===== src/rtl/mem_arb_pkg.sv =====
// Shared types and defaults for the three-way RAM port arbiter.
// The top honours the optional MEM_ARB_FWD_EN build macro for same-bundle store-to-load forwarding.
package mem_arb_pkg;

  localparam int unsigned ADDR_W_DEF     = 8;
  localparam int unsigned DATA_W_DEF     = 16;
  localparam int unsigned STARVE_MAX_DEF = 4;

  typedef enum logic [1:0] {
    OWN_NONE  = 2'd0,
    OWN_FETCH = 2'd1,
    OWN_D0    = 2'd2,
    OWN_D1    = 2'd3
  } owner_t;

  // Owner of the read data returning next cycle; stores return nothing.
  // A forwarded d1 load rides with a d0 store and is served from the forward register instead.
  function automatic owner_t read_owner(input logic gnt_f, input logic gnt_d0,
                                        input logic gnt_d1, input logic we_d0,
                                        input logic we_d1);
    owner_t own;
    own = OWN_NONE;
    if (gnt_d0) begin
      own = we_d0 ? OWN_NONE : OWN_D0;
    end else if (gnt_d1) begin
      own = we_d1 ? OWN_NONE : OWN_D1;
    end else if (gnt_f) begin
      own = OWN_FETCH;
    end
    return own;
  endfunction

endpackage


===== src/rtl/mem_arb_starve_ctr.sv =====
// Saturating count of consecutive denied fetch cycles; starve_hit forces fetch to win.
module mem_arb_starve_ctr
  import mem_arb_pkg::*;
#(
  parameter int unsigned STARVE_MAX = STARVE_MAX_DEF
) (
  input  logic clk,
  input  logic reset,
  input  logic fetch_req,
  input  logic fetch_gnt,
  output logic starve_hit
);

  localparam int unsigned CNT_W = (STARVE_MAX < 1) ? 1 : $clog2(STARVE_MAX + 1);
  localparam logic [CNT_W-1:0] CNT_MAX = CNT_W'(STARVE_MAX);

  logic [CNT_W-1:0] cnt_q;
  logic [CNT_W-1:0] cnt_d;

  always_comb begin
    cnt_d = cnt_q;
    if (!fetch_req || fetch_gnt) begin
      cnt_d = '0;
    end else if (cnt_q != CNT_MAX) begin
      cnt_d = cnt_q + 1'b1;
    end
  end

  always_ff @(posedge clk) begin
    if (reset) begin
      cnt_q <= '0;
    end else begin
      cnt_q <= cnt_d;
    end
  end

  assign starve_hit = (cnt_q == CNT_MAX);

endmodule


===== src/rtl/mem_port_arbiter.sv =====
// Single-port RAM arbiter for fetch and the two issue slots (d0 > d1 > fetch, anti-starvation).
// Build macro MEM_ARB_FWD_EN enables same-bundle d0-store to d1-load forwarding.
module mem_port_arbiter
  import mem_arb_pkg::*;
#(
  parameter int unsigned ADDR_W     = ADDR_W_DEF,
  parameter int unsigned DATA_W     = DATA_W_DEF,
  parameter int unsigned STARVE_MAX = STARVE_MAX_DEF
) (
  input  logic              clk,
  input  logic              reset,
  input  logic              fetch_req,
  input  logic [ADDR_W-1:0] fetch_addr,
  output logic              fetch_gnt,
  output logic              fetch_rvalid,
  output logic [DATA_W-1:0] fetch_rdata,
  input  logic              d0_req,
  input  logic              d0_we,
  input  logic [ADDR_W-1:0] d0_addr,
  input  logic [DATA_W-1:0] d0_wdata,
  output logic              d0_gnt,
  output logic              d0_rvalid,
  output logic [DATA_W-1:0] d0_rdata,
  input  logic              d1_req,
  input  logic              d1_we,
  input  logic [ADDR_W-1:0] d1_addr,
  input  logic [DATA_W-1:0] d1_wdata,
  output logic              d1_gnt,
  output logic              d1_rvalid,
  output logic [DATA_W-1:0] d1_rdata,
  output logic [ADDR_W-1:0] mem_addr,
  output logic              mem_we,
  output logic [DATA_W-1:0] mem_wdata,
  input  logic [DATA_W-1:0] mem_rdata,
  output logic              bundle_stall
);

  logic   starve_hit;
  logic   fetch_force;
  owner_t rd_owner_q;
  owner_t rd_owner_d;
  logic [1:0] slot_req;
  logic [1:0] slot_gnt;
  logic [1:0] slot_wait;

`ifdef MEM_ARB_FWD_EN
  logic              fwd_hit;
  logic              fwd_valid_q;
  logic [DATA_W-1:0] fwd_data_q;
`endif

  mem_arb_starve_ctr #(
    .STARVE_MAX (STARVE_MAX)
  ) u_starve (
    .clk        (clk),
    .reset      (reset),
    .fetch_req  (fetch_req),
    .fetch_gnt  (fetch_gnt),
    .starve_hit (starve_hit)
  );

  assign fetch_force = fetch_req & starve_hit;

  // d1 is only considered when d0 is idle, which keeps p0's access ahead of p1's.
  always_comb begin
    fetch_gnt = 1'b0;
    d0_gnt    = 1'b0;
    d1_gnt    = 1'b0;
`ifdef MEM_ARB_FWD_EN
    fwd_hit   = 1'b0;
`endif
    if (!reset) begin
      if (fetch_force) begin
        fetch_gnt = 1'b1;
      end else if (d0_req) begin
        d0_gnt = 1'b1;
`ifdef MEM_ARB_FWD_EN
        if (d0_we && d1_req && !d1_we && (d0_addr == d1_addr)) begin
          d1_gnt  = 1'b1;
          fwd_hit = 1'b1;
        end
`endif
      end else if (d1_req) begin
        d1_gnt = 1'b1;
      end else if (fetch_req) begin
        fetch_gnt = 1'b1;
      end
    end
  end

  // In the forwarding case d0 owns the RAM port; d1 is served from fwd_data_q.
  always_comb begin
    mem_addr  = '0;
    mem_we    = 1'b0;
    mem_wdata = '0;
    if (d0_gnt) begin
      mem_addr  = d0_addr;
      mem_we    = d0_we;
      mem_wdata = d0_wdata;
    end else if (d1_gnt) begin
      mem_addr  = d1_addr;
      mem_we    = d1_we;
      mem_wdata = d1_wdata;
    end else if (fetch_gnt) begin
      mem_addr  = fetch_addr;
    end
  end

  assign rd_owner_d = read_owner(fetch_gnt, d0_gnt, d1_gnt, d0_we, d1_we);

  always_ff @(posedge clk) begin
    if (reset) begin
      rd_owner_q <= OWN_NONE;
    end else begin
      rd_owner_q <= rd_owner_d;
    end
  end

`ifdef MEM_ARB_FWD_EN
  always_ff @(posedge clk) begin
    if (reset) begin
      fwd_valid_q <= 1'b0;
      fwd_data_q  <= '0;
    end else begin
      fwd_valid_q <= fwd_hit;
      if (fwd_hit) begin
        fwd_data_q <= d0_wdata;
      end
    end
  end

  assign d1_rvalid = ~reset & ((rd_owner_q == OWN_D1) | fwd_valid_q);
  assign d1_rdata  = fwd_valid_q ? fwd_data_q : mem_rdata;
`else
  assign d1_rvalid = ~reset & (rd_owner_q == OWN_D1);
  assign d1_rdata  = mem_rdata;
`endif

  assign fetch_rvalid = ~reset & (rd_owner_q == OWN_FETCH);
  assign d0_rvalid    = ~reset & (rd_owner_q == OWN_D0);
  assign fetch_rdata  = mem_rdata;
  assign d0_rdata     = mem_rdata;

  assign slot_req = {d1_req, d0_req};
  assign slot_gnt = {d1_gnt, d0_gnt};

  generate
    for (genvar gi = 0; gi < 2; gi++) begin : g_slot_wait
      assign slot_wait[gi] = slot_req[gi] & ~slot_gnt[gi];
    end
  endgenerate

  assign bundle_stall = ~reset & (|slot_wait);

endmodule

===== config.mk =====
export PLATFORM = ihp-sg13g2
export DESIGN_NAME = mem_port_arbiter
export DESIGN_NICKNAME = d
export VERILOG_FILES = /design/src/rtl/mem_arb_pkg.sv /design/src/rtl/mem_arb_starve_ctr.sv /design/src/rtl/mem_port_arbiter.sv
export SDC_FILE = /design/constraint.sdc
export NUM_CORES = 1
export LEC_CHECK = 0
export BUFFER_PORTS_ARGS = -buffer_cell sg13g2_buf_2
export CORE_ASPECT_RATIO = 0.9
export CORE_UTILIZATION = 34
export CTS_CLUSTER_DIAMETER = 150
export DETAILED_ROUTE_END_ITERATION = 10
export MAX_ROUTING_LAYER = Metal4
export PLACE_DENSITY = 0.85
export SYNTH_ARGS = -nofsm -noshare
export SYNTH_HDL_FRONTEND = slang
export SYNTH_HIERARCHICAL = 1
export SYNTH_SLANG_ARGS = --single-unit

===== constraint.sdc =====
create_clock -name clk -period 1.22 [get_ports clk]
set_input_delay 0.305 -clock clk [delete_from_list [all_inputs] [get_ports clk]]
set_output_delay 0.305 -clock clk [all_outputs]
set_load 0.01 [all_outputs]

# Word level (Yosys, flattened, before mapping)
# Index checks and enable logic that the tools add are counted.
dict set report word_totals {
  reg_bits 5
  latchBits 0
  mem_bits_rw 0
  romBits 0
  inputBits 79
  memories 0
}
dict set report op_classes {
  addsub 1
  mul 0
  div_mod_pow 0
  n_lt_le_gt_ge 0
  eq_ne 5
  shift 0
  muxes 24
  bitwise 10
  reduce_logical 4
}
# operator n
set op_table {}
lappend op_table {{2-to-1 mux 16 bit} 2}
lappend op_table {{2-to-1 mux 8 bit} 3}
lappend op_table {{2-to-1 mux 1 bit} 15}
lappend op_table {{2-to-1 mux 2 bit} 4}
lappend op_table {{AND 1 bit} 7}
lappend op_table {{== test 2 bit, second input constant} 2}
lappend op_table {{OR reduction 2 bit} 2}
lappend op_table {{adder 3 x 1 -> 3 bit, second input constant} 1}
lappend op_table {{== test 3 bit, second input constant} 1}
lappend op_table {{!= test 3 bit, second input constant} 1}
lappend op_table {{inverter 1 bit} 3}
lappend op_table {{== test 2 x 1 -> 1 bit, second input constant} 1}
lappend op_table {{logical NOT 1 bit} 1}
lappend op_table {{logical OR 1 bit} 1}

# Logic depth before layout (Yosys ltp)
# Gate-level depths: netlist (run 1).
dict set report logic_depth {
  word_depth 8
  mapped_depth 7
  ltp_nobuf 6
}

# Hierarchy
# The synthesis (run 1) kept the hierarchy.
# module n_inst cells_each area_each_um2
set by_module_without_submodules {}
lappend by_module_without_submodules {mem_port_arbiter 1 165 1491.4}
lappend by_module_without_submodules {mem_arb_starve_ctr 1 14 286.7}

# Worst setup path after synthesis (run 1)
# OpenSTA, ideal clock, no wires.
dict set report synth_timing {
  path_kind {register to output}
  start {register u_starve.cnt_q[1]}
  end {output mem_wdata[10]}
  t_arrival_ps 860
  t_required_ps 915
  slack_ps 55
  stages_incl_launch_ff 7
  path_buffers 2
  path_cell_list {dfrbpq_1 > nor3_1 > a21oi_2 > buf_4 > buf_2 > nand3_1 > o21ai_1}
}
dict set report synth_via {
  elab_chain_cells 6
}
# element line
set synth_rtl {}
lappend synth_rtl {{start: declaration} mem_arb_starve_ctr.sv:17} ;# logic [CNT_W-1:0] cnt_q;
lappend synth_rtl {{start signal: assignment} mem_arb_starve_ctr.sv:33} ;# cnt_q <= cnt_d;
lappend synth_rtl {{== test 3 bit (*)} mem_arb_starve_ctr.sv:37} ;# assign starve_hit = (cnt_q == CNT_MAX);
lappend synth_rtl {{net starve_hit} mem_port_arbiter.sv:38} ;# logic starve_hit;
lappend synth_rtl {{AND 1 bit (*)} mem_port_arbiter.sv:62} ;# assign fetch_force = fetch_req & starve_hit;
lappend synth_rtl {{2-to-1 mux 1 bit} mem_port_arbiter.sv:73} ;# if (fetch_force) begin
lappend synth_rtl {{2-to-1 mux 1 bit} mem_port_arbiter.sv:72} ;# if (!reset) begin
lappend synth_rtl {{2-to-1 mux 16 bit} mem_port_arbiter.sv:100} ;# end else if (d1_gnt) begin
lappend synth_rtl {{2-to-1 mux 16 bit (*)} mem_port_arbiter.sv:96} ;# if (d0_gnt) begin
lappend synth_rtl {{end: declaration} mem_port_arbiter.sv:33} ;# output logic [DATA_W-1:0] mem_wdata,
# The timed path passes the listed nets; every way through them passes the cells marked *.

# Final worst setup path (run 1)
dict set report layout_timing {
  start {register u_starve.cnt_q[2]}
  end {output mem_addr[1]}
}
dict set report layout_via {
  elab_chain_cells 7
}
# element line
set layout_rtl {}
lappend layout_rtl {{== test 3 bit (*)} mem_arb_starve_ctr.sv:37}
lappend layout_rtl {{net starve_hit} mem_port_arbiter.sv:38}
lappend layout_rtl {{AND 1 bit (*)} mem_port_arbiter.sv:62}
lappend layout_rtl {{2-to-1 mux 1 bit} mem_port_arbiter.sv:73}
lappend layout_rtl {{2-to-1 mux 1 bit} mem_port_arbiter.sv:72}
lappend layout_rtl {{2-to-1 mux 8 bit} mem_port_arbiter.sv:104} ;# end else if (fetch_gnt) begin
lappend layout_rtl {{2-to-1 mux 8 bit} mem_port_arbiter.sv:100}
lappend layout_rtl {{2-to-1 mux 8 bit (*)} mem_port_arbiter.sv:96}
lappend layout_rtl {{end: declaration} mem_port_arbiter.sv:31} ;# output logic [ADDR_W-1:0] mem_addr,
# Marked as above.

==> out/qor.json, run 1 <==
{
  "run_status": {
    "run_status": "finished with violations",
    "failed_checks": "setup timing"
  },
  "drt": {
    "dr_wl_metal4_um": 86,
    "dr_wl_cell_um": 21.1,
    "drc_errors": 0,
    "postRouteAntennaNets": 0,
    "metal3_wirelength_um": 2120,
    "drt-metal2-wl_um": 3290,
    "1st_iter_drt_viols": 40,
    "average_via_count_per_standard_cell": 4.71,
    "wl_um": 5500,
    "routed-via-count": 1224,
    "drt_pass1_iterations": 4
  },
  "floorplan": {
    "die_height_um": 104,
    "io-pin-count": 159,
    "start_util_pct": 36.5,
    "placement_rows": 17,
    "nWellTaps": 0,
    "core_region_area_mm2": 0.00487,
    "die_width_um": 111,
    "floorplan.die_area_mm2": 0.0115
  },
  "setup_path": {
    "path_class": "flip-flop to output port",
    "timing.critical_path.slowest_stage_cell": "sg13g2_dfrbpq_1",
    "critical_path.cell_chain": "inv_2 > nor3_2 > buf_2 > inv_2 > a21oi_2 > buf_2 > a21o_1 > buf_2",
    "cpLargestDelayFamily": "buffers and inverters",
    "cp.buffers_inverters": 5,
    "critPathMostFrequentCell": "sg13g2_buf_2",
    "reg2reg_depth": 10,
    "worstSetupPathDepth": 8,
    "timing.critical_path.slowest_cell_delay_ns": 0.18,
    "worst-path-max-fanout": 3,
    "critPathCaptureType": "output port",
    "critical_path.startpoint_type": "flip-flop",
    "timing.critical_path.arrival_ns": 1.01,
    "worst-endpoint-required_ns": 0.91
  },
  "global_routing": {
    "globalRouteOverflowTotal": 0,
    "grt_first_pass_wirelength_um": 8500,
    "grt_max_degree": 9,
    "initial_antenna_violation_count": 0,
    "vias_in_the_first_global_route": 1369,
    "gr-usage-all-layers_pct": 9.09
  },
  "final_layout": {
    "diodes_inserted": 0,
    "layout.area.seq_um2": 247,
    "multi_input_comb_area_um2": 962,
    "finish.cell_count_without_fillers": 260,
    "post_route_cells_drive_above_1_share_pct": 49.2,
    "nets": 340,
    "layout.cell_area.non_filler_mm2": 0.00273,
    "synthToLayoutAreaGrowth_pct": 53.8,
    "fillCellCount": 302
  },
  "clocking": {
    "insertion_delay_ns": 0.16,
    "cts.reportedPaths.clkPinSlew_ns": 0.03,
    "cts-buffers-inserted": 3,
    "h-tree-depth": 1,
    "ctsLongestPathBuffers": 2,
    "cts_hold_buf": 0,
    "tritoncts": "built",
    "cts_sinks": 5,
    "clock_tree.root_cell": "sg13g2_buf_4"
  },
  "sta": {
    "report.final.slew_viol_count": 0,
    "hold_violations": 0,
    "timing.final.setup_violations": 27,
    "fin_skew_ns": 0.00380,
    "maxClockFrequency_mhz": 758,
    "final_period_minus_worst_setup_slack_ns": 1.32,
    "pins_over_their_fanout_limit": 0,
    "worst-slew-pin-transition_ns": 0.120,
    "rsz_0062_raised_after_global_routing": "yes",
    "slack_of_the_critical_path_ns": -0.0991,
    "maxSlewHeadroom_pct": 95.2,
    "post-route-period-util_pct": 108
  },
  "logic_synthesis": {
    "postSynthRegisterBits": 5,
    "synth.cell_area_mm2": 0.00178,
    "synth_most_common_cell": "sg13g2_buf_1",
    "synth.largest_area_cell": "sg13g2_buf_1",
    "synth_flop_cell": "sg13g2_dfrbpq_1",
    "synth_top_area_share_pct": 20.0,
    "netlist_cell_types": 26,
    "synth_cells": 179,
    "postSynthAreaPerCell_um2": 9.93,
    "yosys_warning_count": 4,
    "largest_cells_by_area_after_synthesis": "sg13g2_buf_1 20%, sg13g2_dfrbpq_1 14%, sg13g2_nand3_1 9.7%",
    "netlist_top_cells_count": "49 x sg13g2_buf_1, 21 x sg13g2_inv_1, 19 x sg13g2_nand3_1",
    "synth.yosys.seq_area_share_pct": 13.8
  },
  "min_path": {
    "worstHoldPathCells": 2,
    "timing.hold.worst.class": "input port to flip-flop"
  },
  "pwr": {
    "vdd_drop_max_uv": 3720,
    "total_leakage_power_nw": 153,
    "power_density_mw_per_mm2": 234,
    "fin_total_pwr_mw": 0.639
  },
  "place": {
    "post-dp-hpwl_um": 4730,
    "place_inst": 250,
    "pre_cts_ws_ns": -0.0332,
    "post_dp_cell_area_mm2": 0.00252,
    "place_congestion": 0.712,
    "place.port_buffers": 94
  },
  "run": {
    "timing.max_cap.violations": 0
  }
}
==> through the flow <==
stage               util [%]  hold slack (ns)  setup TNS [ns]
floorplan                  -            0.298               0
CTS                     55.0            0.296           -1.47
detailed placement      51.7            0.389          -0.452
finish                  56.1            0.303           -1.55
global placement        51.7            0.381          -0.161
global route            56.1            0.320           -3.88
==> path summary, 6_finish.rpt <==
| path | from | to | slack [ns] |
|---|---|---|---|
| hold reg to reg | u_starve/cnt_q[0] | u_starve/cnt_q[0] | 0.41 |
| setup / recovery | u_starve/cnt_q[2] | mem_addr[1] | -0.1 |
| hold / removal | d0_we | rd_owner_q[1] | 0.30 |
| setup reg to reg | u_starve/cnt_q[2] | u_starve/cnt_q[1] | 0.11 |
==> area by class of cell <==
| type | instances | share of cell area (%) |
|---|---|---|
| tie cells | 5 | 1.33 |
| flip-flops and latches | 5 | 9.02 |
| clock inverters | 1 | 0.199 |
| repair buffers | 131 | 48.2 |
| inverters | 22 | 4.51 |
| multi-input cells | 93 | 35.2 |
| clock buffers | 3 | 1.59 |
==> power breakdown <==
group          internal [mW]  switching, mW  total, mW
sequential             0.231        0.00225      0.233
clock                 0.0919         0.0459      0.138
combinational          0.154          0.114      0.268
total                  0.477          0.162      0.639
==> placed cells by master, fill, tap and decap left out <==
cell type        count
sg13g2_nand3_1      19
sg13g2_nor4_2        1
sg13g2_nor3_1        1
sg13g2_buf_4         3
sg13g2_buf_2       100
sg13g2_a21oi_1       8
sg13g2_tiehi         5
sg13g2_inv_2         2
sg13g2_nand2_2       3
sg13g2_nor3_2        3
sg13g2_nor2_1        1
sg13g2_dfrbpq_2      1
sg13g2_a21o_2        1
sg13g2_a21o_1        8
sg13g2_nor2b_1       2
sg13g2_dfrbpq_1      4
sg13g2_inv_1        21
sg13g2_o21ai_1      18
sg13g2_buf_8         9
sg13g2_or2_1         1
sg13g2_a21oi_2       3
sg13g2_nand2_1       9
sg13g2_buf_1        21
sg13g2_nand2b_1      2
sg13g2_buf_16        1
sg13g2_nand3b_1      8
sg13g2_nand2b_2      1
sg13g2_xnor2_1       2
sg13g2_and2_1        2
==> registers in the layout (all words and copies together), names as in the netlist <==
signal          flops
u_starve/cnt_q      3
rd_owner_q          2
==> cell families after synthesis <==
kind of cell,after synthesis,synth area share [%]
simple gates,53,29.6
compound gates,38,21.8
buf+inv,79,32.3
flops,5,13.8
other cells,2,0.816
xor+xnor,2,1.63
==> per-layer routing <==
metal   vias to the layer above  track usage (%)  share of wire (%)
Metal5                        -                -                  0
Metal4                        0            0.292                1.6
Metal3                       30             9.78                 39
Metal2                      504             17.0                 60
Metal1                      690                -                  -
==> repair_timing <==
item,4_1_cts,5_1_grt
setup endpoints to repair,29,31
setup buffers,4,3
gates resized for setup,9,7
pin swaps,20,5
cloned,0,0
No activity file was read; power rests on OpenSTA's default activity.
==> inputs of run 2 (changes only) <==
Settings changed: ABC_AREA set to 1, CORE_UTILIZATION 34 to 33, PLACE_DENSITY 0.85 to 0.84.
==> out/qor.json, run 2 <==
{
  "clocking": {
    "clock_tree.root_cell": "sg13g2_buf_4",
    "ctsLongestPathBuffers": 2,
    "cts-buffers-inserted": 3,
    "cts.reportedPaths.clkPinSlew_ns": 0.03,
    "tritoncts": "built",
    "h-tree-depth": 1,
    "cts_sinks": 5,
    "insertion_delay_ns": 0.16
  },
  "place": {
    "place_inst": 264,
    "place.port_buffers": 94,
    "post-dp-hpwl_um": 4890,
    "place_congestion": 0.755
  },
  "logic_synthesis": {
    "postSynthRegisterBits": 5,
    "netlist_top_cells_count": "49 x sg13g2_buf_1, 30 x sg13g2_inv_1, 29 x sg13g2_nand2_1",
    "postSynthAreaPerCell_um2": 9.16,
    "largest_cells_by_area_after_synthesis": "sg13g2_buf_1 21%, sg13g2_dfrbpq_1 14%, sg13g2_nand2_1 12%",
    "synth_flop_cell": "sg13g2_dfrbpq_1",
    "synth_most_common_cell": "sg13g2_buf_1",
    "netlist_cell_types": 18,
    "synth_cells": 188,
    "synth.yosys.seq_area_share_pct": 14.2,
    "synth_top_area_share_pct": 20.7,
    "synth.cell_area_mm2": 0.00172,
    "yosys_warning_count": 4,
    "synth.largest_area_cell": "sg13g2_buf_1"
  },
  "drt": {
    "average_via_count_per_standard_cell": 4.42,
    "routed-via-count": 1220,
    "drt_pass1_iterations": 4,
    "dr_wl_cell_um": 20.0,
    "drc_errors": 0,
    "drt-metal2-wl_um": 3060,
    "wl_um": 5520,
    "metal3_wirelength_um": 2410,
    "postRouteAntennaNets": 0,
    "1st_iter_drt_viols": 76,
    "dr_wl_metal4_um": 46
  },
  "setup_path": {
    "critical_path.cell_chain": "inv_2 > nor3_2 > nand2_2 > nand2_2 > nor2_2 > buf_4 > nand2_1 > o21ai_1 > buf_2",
    "worst-path-max-fanout": 7,
    "path_class": "flip-flop to output port",
    "critical_path.startpoint_type": "flip-flop",
    "critPathCaptureType": "output port",
    "critPathMostFrequentCell": "sg13g2_nand2_2",
    "worst-endpoint-required_ns": 0.91,
    "timing.critical_path.slowest_cell_delay_ns": 0.18,
    "timing.critical_path.arrival_ns": 1.01,
    "cpLargestDelayFamily": "simple AND/OR/NAND/NOR gates",
    "timing.critical_path.slowest_stage_cell": "sg13g2_dfrbpq_2",
    "cp.buffers_inverters": 3
  },
  "final_layout": {
    "max_ffs_per_register": 3,
    "mostFrequentLayoutCell": "sg13g2_buf_2",
    "max_flop_register": "u_starve/cnt_q",
    "nets": 356,
    "layout.cells.most_common_list": "98 x sg13g2_buf_2, 29 x sg13g2_inv_1, 26 x sg13g2_buf_1, 22 x sg13g2_nand2_2, 20 x sg13g2_o21ai_1",
    "synthToLayoutAreaGrowth_pct": 59.7,
    "diodes_inserted": 0,
    "post_route_cells_drive_above_1_share_pct": 53.6,
    "finish.cell_count_without_fillers": 276,
    "leading_registers_by_flop_count": "u_starve/cnt_q: 3 flops, rd_owner_q: 2 flops"
  },
  "pwr": {
    "vdd_drop_max_uv": 3220,
    "total_leakage_power_nw": 152,
    "power_density_mw_per_mm2": 226
  },
  "sta": {
    "report.final.slew_viol_count": 0,
    "final_period_minus_worst_setup_slack_ns": 1.32,
    "pins_over_their_fanout_limit": 0,
    "slack_of_the_critical_path_ns": -0.0989,
    "accumulated_negative_setup_slack_ns": -1.95,
    "hold_violations": 0,
    "timing.final.setup_violations": 28,
    "rsz_0062_raised_after_global_routing": "yes",
    "worst-slew-pin-transition_ns": 0.147,
    "post-route-period-util_pct": 108,
    "maxSlewHeadroom_pct": 94.1,
    "maxClockFrequency_mhz": 758,
    "fin_skew_ns": 0.00203
  },
  "global_routing": {
    "grt_max_degree": 9,
    "globalRouteOverflowTotal": 0,
    "gr-usage-all-layers_pct": 8.64,
    "grt_first_pass_wirelength_um": 8010,
    "initial_antenna_violation_count": 0,
    "vias_in_the_first_global_route": 1255
  },
  "floorplan": {
    "io-pin-count": 159,
    "start_util_pct": 35.3,
    "nWellTaps": 0,
    "floorplan.die_area_mm2": 0.0115,
    "die_height_um": 104,
    "placement_rows": 17,
    "core_region_area_mm2": 0.00487,
    "die_width_um": 111
  },
  "run": {
    "timing.max_cap.violations": 0
  },
  "run_status": {
    "failed_checks": "setup timing",
    "run_status": "finished with violations"
  },
  "min_path": {
    "timing.hold.worst.class": "input port to flip-flop"
  }
}
==> run 2: cell types whose count changed in the layout (fill, tap and decap cells not counted), sizes merged, moves of 4 or more <==
| cell | change |
|---|---|
| a21o | -9 |
| nand3b | -8 |
| nand4 | +6 |
| nor3 | +4 |
| inv | +11 |
| nand3 | -9 |
| nor2 | +6 |
| nand2 | +28 |
| a21oi | -9 |
==> run 2: path summary, 6_finish.rpt <==
check	start	depth (start not counted)	slack (ns)	endpoint
setup / recovery	u_starve/cnt_q[2]	9	-0.1	mem_wdata[3]
hold / removal	d1_we	2	0.31	rd_owner_q[0]
setup reg to reg	u_starve/cnt_q[2]	12	0.15	rd_owner_q[1]
hold reg to reg	u_starve/cnt_q[2]	3	0.38	u_starve/cnt_q[2]
==> run 2: timing repair <==
item	4_1_cts	5_1_grt
setup buffers	5	3
resized for setup	16	23
pin swaps	3	5
cloned	0	0
hold buffers	0	0
setup endpoints to repair	29	29
hold endpoints to repair	0	0
==> run 2: cell type report <==
class / count / area, um2
clock buffer: 3 / 43.5
tie: 5 / 36.3
clock inverter: 1 / 5.44
fill: 310 / 2120
inverter: 33 / 200
sequential: 5 / 247
timing repair buffer: 134 / 1310
multi-input combinational: 95 / 911
==> run 2: per-stage QoR <==
stage | instance area [um2] | hold WS (ns) | setup WS, ns | total power, mW | util [%]
5_1_grt | 2750 | 0.318 | -0.203 | 0.660 | 56.4
3_5_place_dp | 2430 | 0.365 | -0.0604 | 0.455 | 49.8
2_1_floorplan | 1740 | 0.280 | 0.0321 | 0.371 | -
6_report | 2750 | 0.307 | -0.0989 | 0.623 | 56.4
4_1_cts | 2600 | 0.309 | -0.107 | 0.608 | 53.4
3_3_place_gp | 2430 | 0.350 | -0.0495 | 0.450 | 49.8
==> run 2: routing by layer <==
layer   global-route usage [%]  vias up  part of all wire [%]
Metal5                       -        -                     0
Metal1                       -      705                     -
Metal4                  0.0833        0                  0.83
Metal2                    15.0      498                    55
Metal3                    10.3       17                    44
==> run 2: logic make-up (layout without fill, tap and decap cells) <==
kind of cell / Yosys count / count (layout) / share of synthesized area [%]
simple gates: 73 / 73 / 37.3
compound gates: 22 / 22 / 11.6
flops: 5 / 5 / 14.2
buf+inv: 86 / 171 / 36.0
other cells: 2 / 5 / 0.843
==> run 2: power by group <==
group / switching [mW] / internal (mW)
sequential: 0.00211 / 0.230
clock: 0.0438 / 0.0919
combinational: 0.113 / 0.142
total: 0.159 / 0.463
==> run 2: worst register-to-register path: cells and delay by family (launching register included) <==
family / cells / stage delay [ns]
flip-flops: 1 / 0.19
AND/OR/NAND/NOR: 4 / 0.28
AO/OA/AOI/OAI: 1 / 0.04
buffers and inverters: 7 / 0.44
==> inputs of run 3 (changes only) <==
Settings changed: CORE_MARGIN set to 22, MAX_ROUTING_LAYER Metal4 to not set.
==> out/qor.json, run 3 (synthesis results as in run 2) <==
{
  "run_status": {
    "run_status": "finished with violations",
    "failed_checks": "setup timing"
  },
  "run": {
    "timing.max_cap.violations": 0
  },
  "pwr": {
    "total_leakage_power_nw": 153,
    "power_density_mw_per_mm2": 232,
    "vdd_drop_max_uv": 3230
  },
  "clocking": {
    "ctsLongestPathBuffers": 2,
    "cts_sinks": 5,
    "tritoncts": "built",
    "h-tree-depth": 1,
    "insertion_delay_ns": 0.16,
    "cts_hold_buf": 0,
    "cts-buffers-inserted": 3,
    "clock_tree.root_cell": "sg13g2_buf_4",
    "cts.reportedPaths.clkPinSlew_ns": 0.03
  },
  "sta": {
    "worst-slew-pin-transition_ns": 0.142,
    "fin_skew_ns": 0.00306,
    "final_period_minus_worst_setup_slack_ns": 1.35,
    "timing.final.setup_violations": 29,
    "post-route-period-util_pct": 111,
    "slack_of_the_critical_path_ns": -0.130,
    "hold_violations": 0,
    "maxSlewHeadroom_pct": 94.3,
    "accumulated_negative_setup_slack_ns": -3.02,
    "maxClockFrequency_mhz": 741,
    "report.final.slew_viol_count": 0,
    "pins_over_their_fanout_limit": 0,
    "rsz_0062_raised_after_global_routing": "yes",
    "worst_hold_slack_ns": 0.314
  },
  "drt": {
    "postRouteAntennaNets": 0,
    "drc_errors": 0,
    "1st_iter_drt_viols": 50,
    "dr_wl_cell_um": 22.4,
    "drt_pass1_iterations": 4,
    "wl_um": 6020,
    "average_via_count_per_standard_cell": 4.52,
    "routed-via-count": 1217
  },
  "floorplan": {
    "placement_rows": 17,
    "io-pin-count": 159,
    "die_width_um": 120,
    "die_height_um": 113,
    "start_util_pct": 35.3,
    "core_region_area_mm2": 0.00487,
    "floorplan.die_area_mm2": 0.0135,
    "nWellTaps": 0
  },
  "global_routing": {
    "grt_first_pass_wirelength_um": 8620,
    "globalRouteOverflowTotal": 0,
    "grt_max_degree": 9,
    "vias_in_the_first_global_route": 1274,
    "initial_antenna_violation_count": 0,
    "gr-usage-all-layers_pct": 5.95
  },
  "setup_path": {
    "timing.critical_path.arrival_ns": 1.05,
    "critPathCaptureType": "output port",
    "worst-path-max-fanout": 8,
    "worst-endpoint-required_ns": 0.91,
    "critical_path.cell_chain": "inv_2 > nor3_2 > nand2_2 > nand2_2 > nor2_2 > buf_4 > nand2_1 > o21ai_1 > buf_2",
    "critical_path.startpoint_type": "flip-flop",
    "timing.critical_path.slowest_stage_cell": "sg13g2_dfrbpq_1",
    "critPathMostFrequentCell": "sg13g2_nand2_2",
    "path_class": "flip-flop to output port",
    "timing.critical_path.slowest_cell_delay_ns": 0.19
  },
  "min_path": {
    "timing.hold.worst.class": "input port to flip-flop"
  },
  "place": {
    "post-dp-hpwl_um": 5320,
    "place_congestion": 0.631,
    "place.port_buffers": 94,
    "post_dp_cell_area_mm2": 0.00241,
    "place_inst": 258
  },
  "final_layout": {
    "finish.cell_count_without_fillers": 269,
    "nets": 349,
    "layout.cells.most_common_list": "96 x sg13g2_buf_2, 29 x sg13g2_inv_1, 22 x sg13g2_nand2_2, 20 x sg13g2_o21ai_1, 19 x sg13g2_buf_1",
    "synthToLayoutAreaGrowth_pct": 55.8,
    "multi_input_comb_area_um2": 896,
    "fillCellCount": 324,
    "diodes_inserted": 0,
    "max_flop_register": "u_starve/cnt_q",
    "layout.cell_area.non_filler_mm2": 0.00268,
    "mostFrequentLayoutCell": "sg13g2_buf_2",
    "leading_registers_by_flop_count": "u_starve/cnt_q: 3 flops, rd_owner_q: 2 flops",
    "post_route_cells_drive_above_1_share_pct": 53.5,
    "final_util_pct": 55.1,
    "layout.area.seq_um2": 247,
    "max_ffs_per_register": 3
  }
}
-- run 3: worst max-delay path, delay by kind of cell, from the launching register on --
family / cells / cell delay [ns]
buffers and inverters: 3 / 0.30
and+or+nand+nor: 5 / 0.34
DFF: 1 / 0.19
AOI/OAI and AO/OA: 1 / 0.05
-- run 3: per-layer routing --
metal | track usage [%] | routed length (um) | vias to the layer above
Metal1 | - | - | 691
Metal2 | 14.3 | 3190 | 514
Metal3 | 9.92 | 2800 | 12
Metal4 | 0.107 | 23 | 0
Metal5 | 0 | 0 | -
-- run 3: through the flow --
| stage | power, mW | worst slack (ns) |
|---|---|---|
| finish | 0.621 | -0.130 |
| global route | 0.653 | -0.223 |
| global placement | 0.452 | -0.0342 |
| floorplan | 0.371 | 0.0321 |
| detailed placement | 0.457 | -0.0892 |
| CTS | 0.612 | -0.120 |
-- run 3: path summary, 6_finish.rpt --
check	end	start	depth (start not counted)	slack, ns
worst min-delay path	rd_owner_q[0]	d1_we	2	0.31
worst max register to register	rd_owner_q[1]	u_starve/cnt_q[2]	11	0.17
worst max-delay path	mem_wdata[15]	u_starve/cnt_q[2]	9	-0.13
worst min register to register	u_starve/cnt_q[2]	u_starve/cnt_q[2]	3	0.43
-- run 3: final cells by class --
type	count	area share, %
repair buffers	127	46.8
multi-input cells	95	33.4
flip-flops and latches	5	9.20
inverters	33	7.44
clock buffers	3	1.62
tie cells	5	1.35
clock inverters	1	0.203
-- run 3: timing repair --
action                                 4_1_cts  5_1_grt
gates resized for setup                     18       12
setup endpoints to repair                   29       29
pin swaps                                    7       11
setup buffers                                5        3
endpoints found under the hold margin        0        0
-- run 3: power by group --
group          total [mW]  switching (mW)  internal (mW)
Clock               0.141          0.0488         0.0920
Combinational       0.248           0.113          0.135
Sequential          0.232         0.00202          0.230
Total               0.621           0.164          0.458
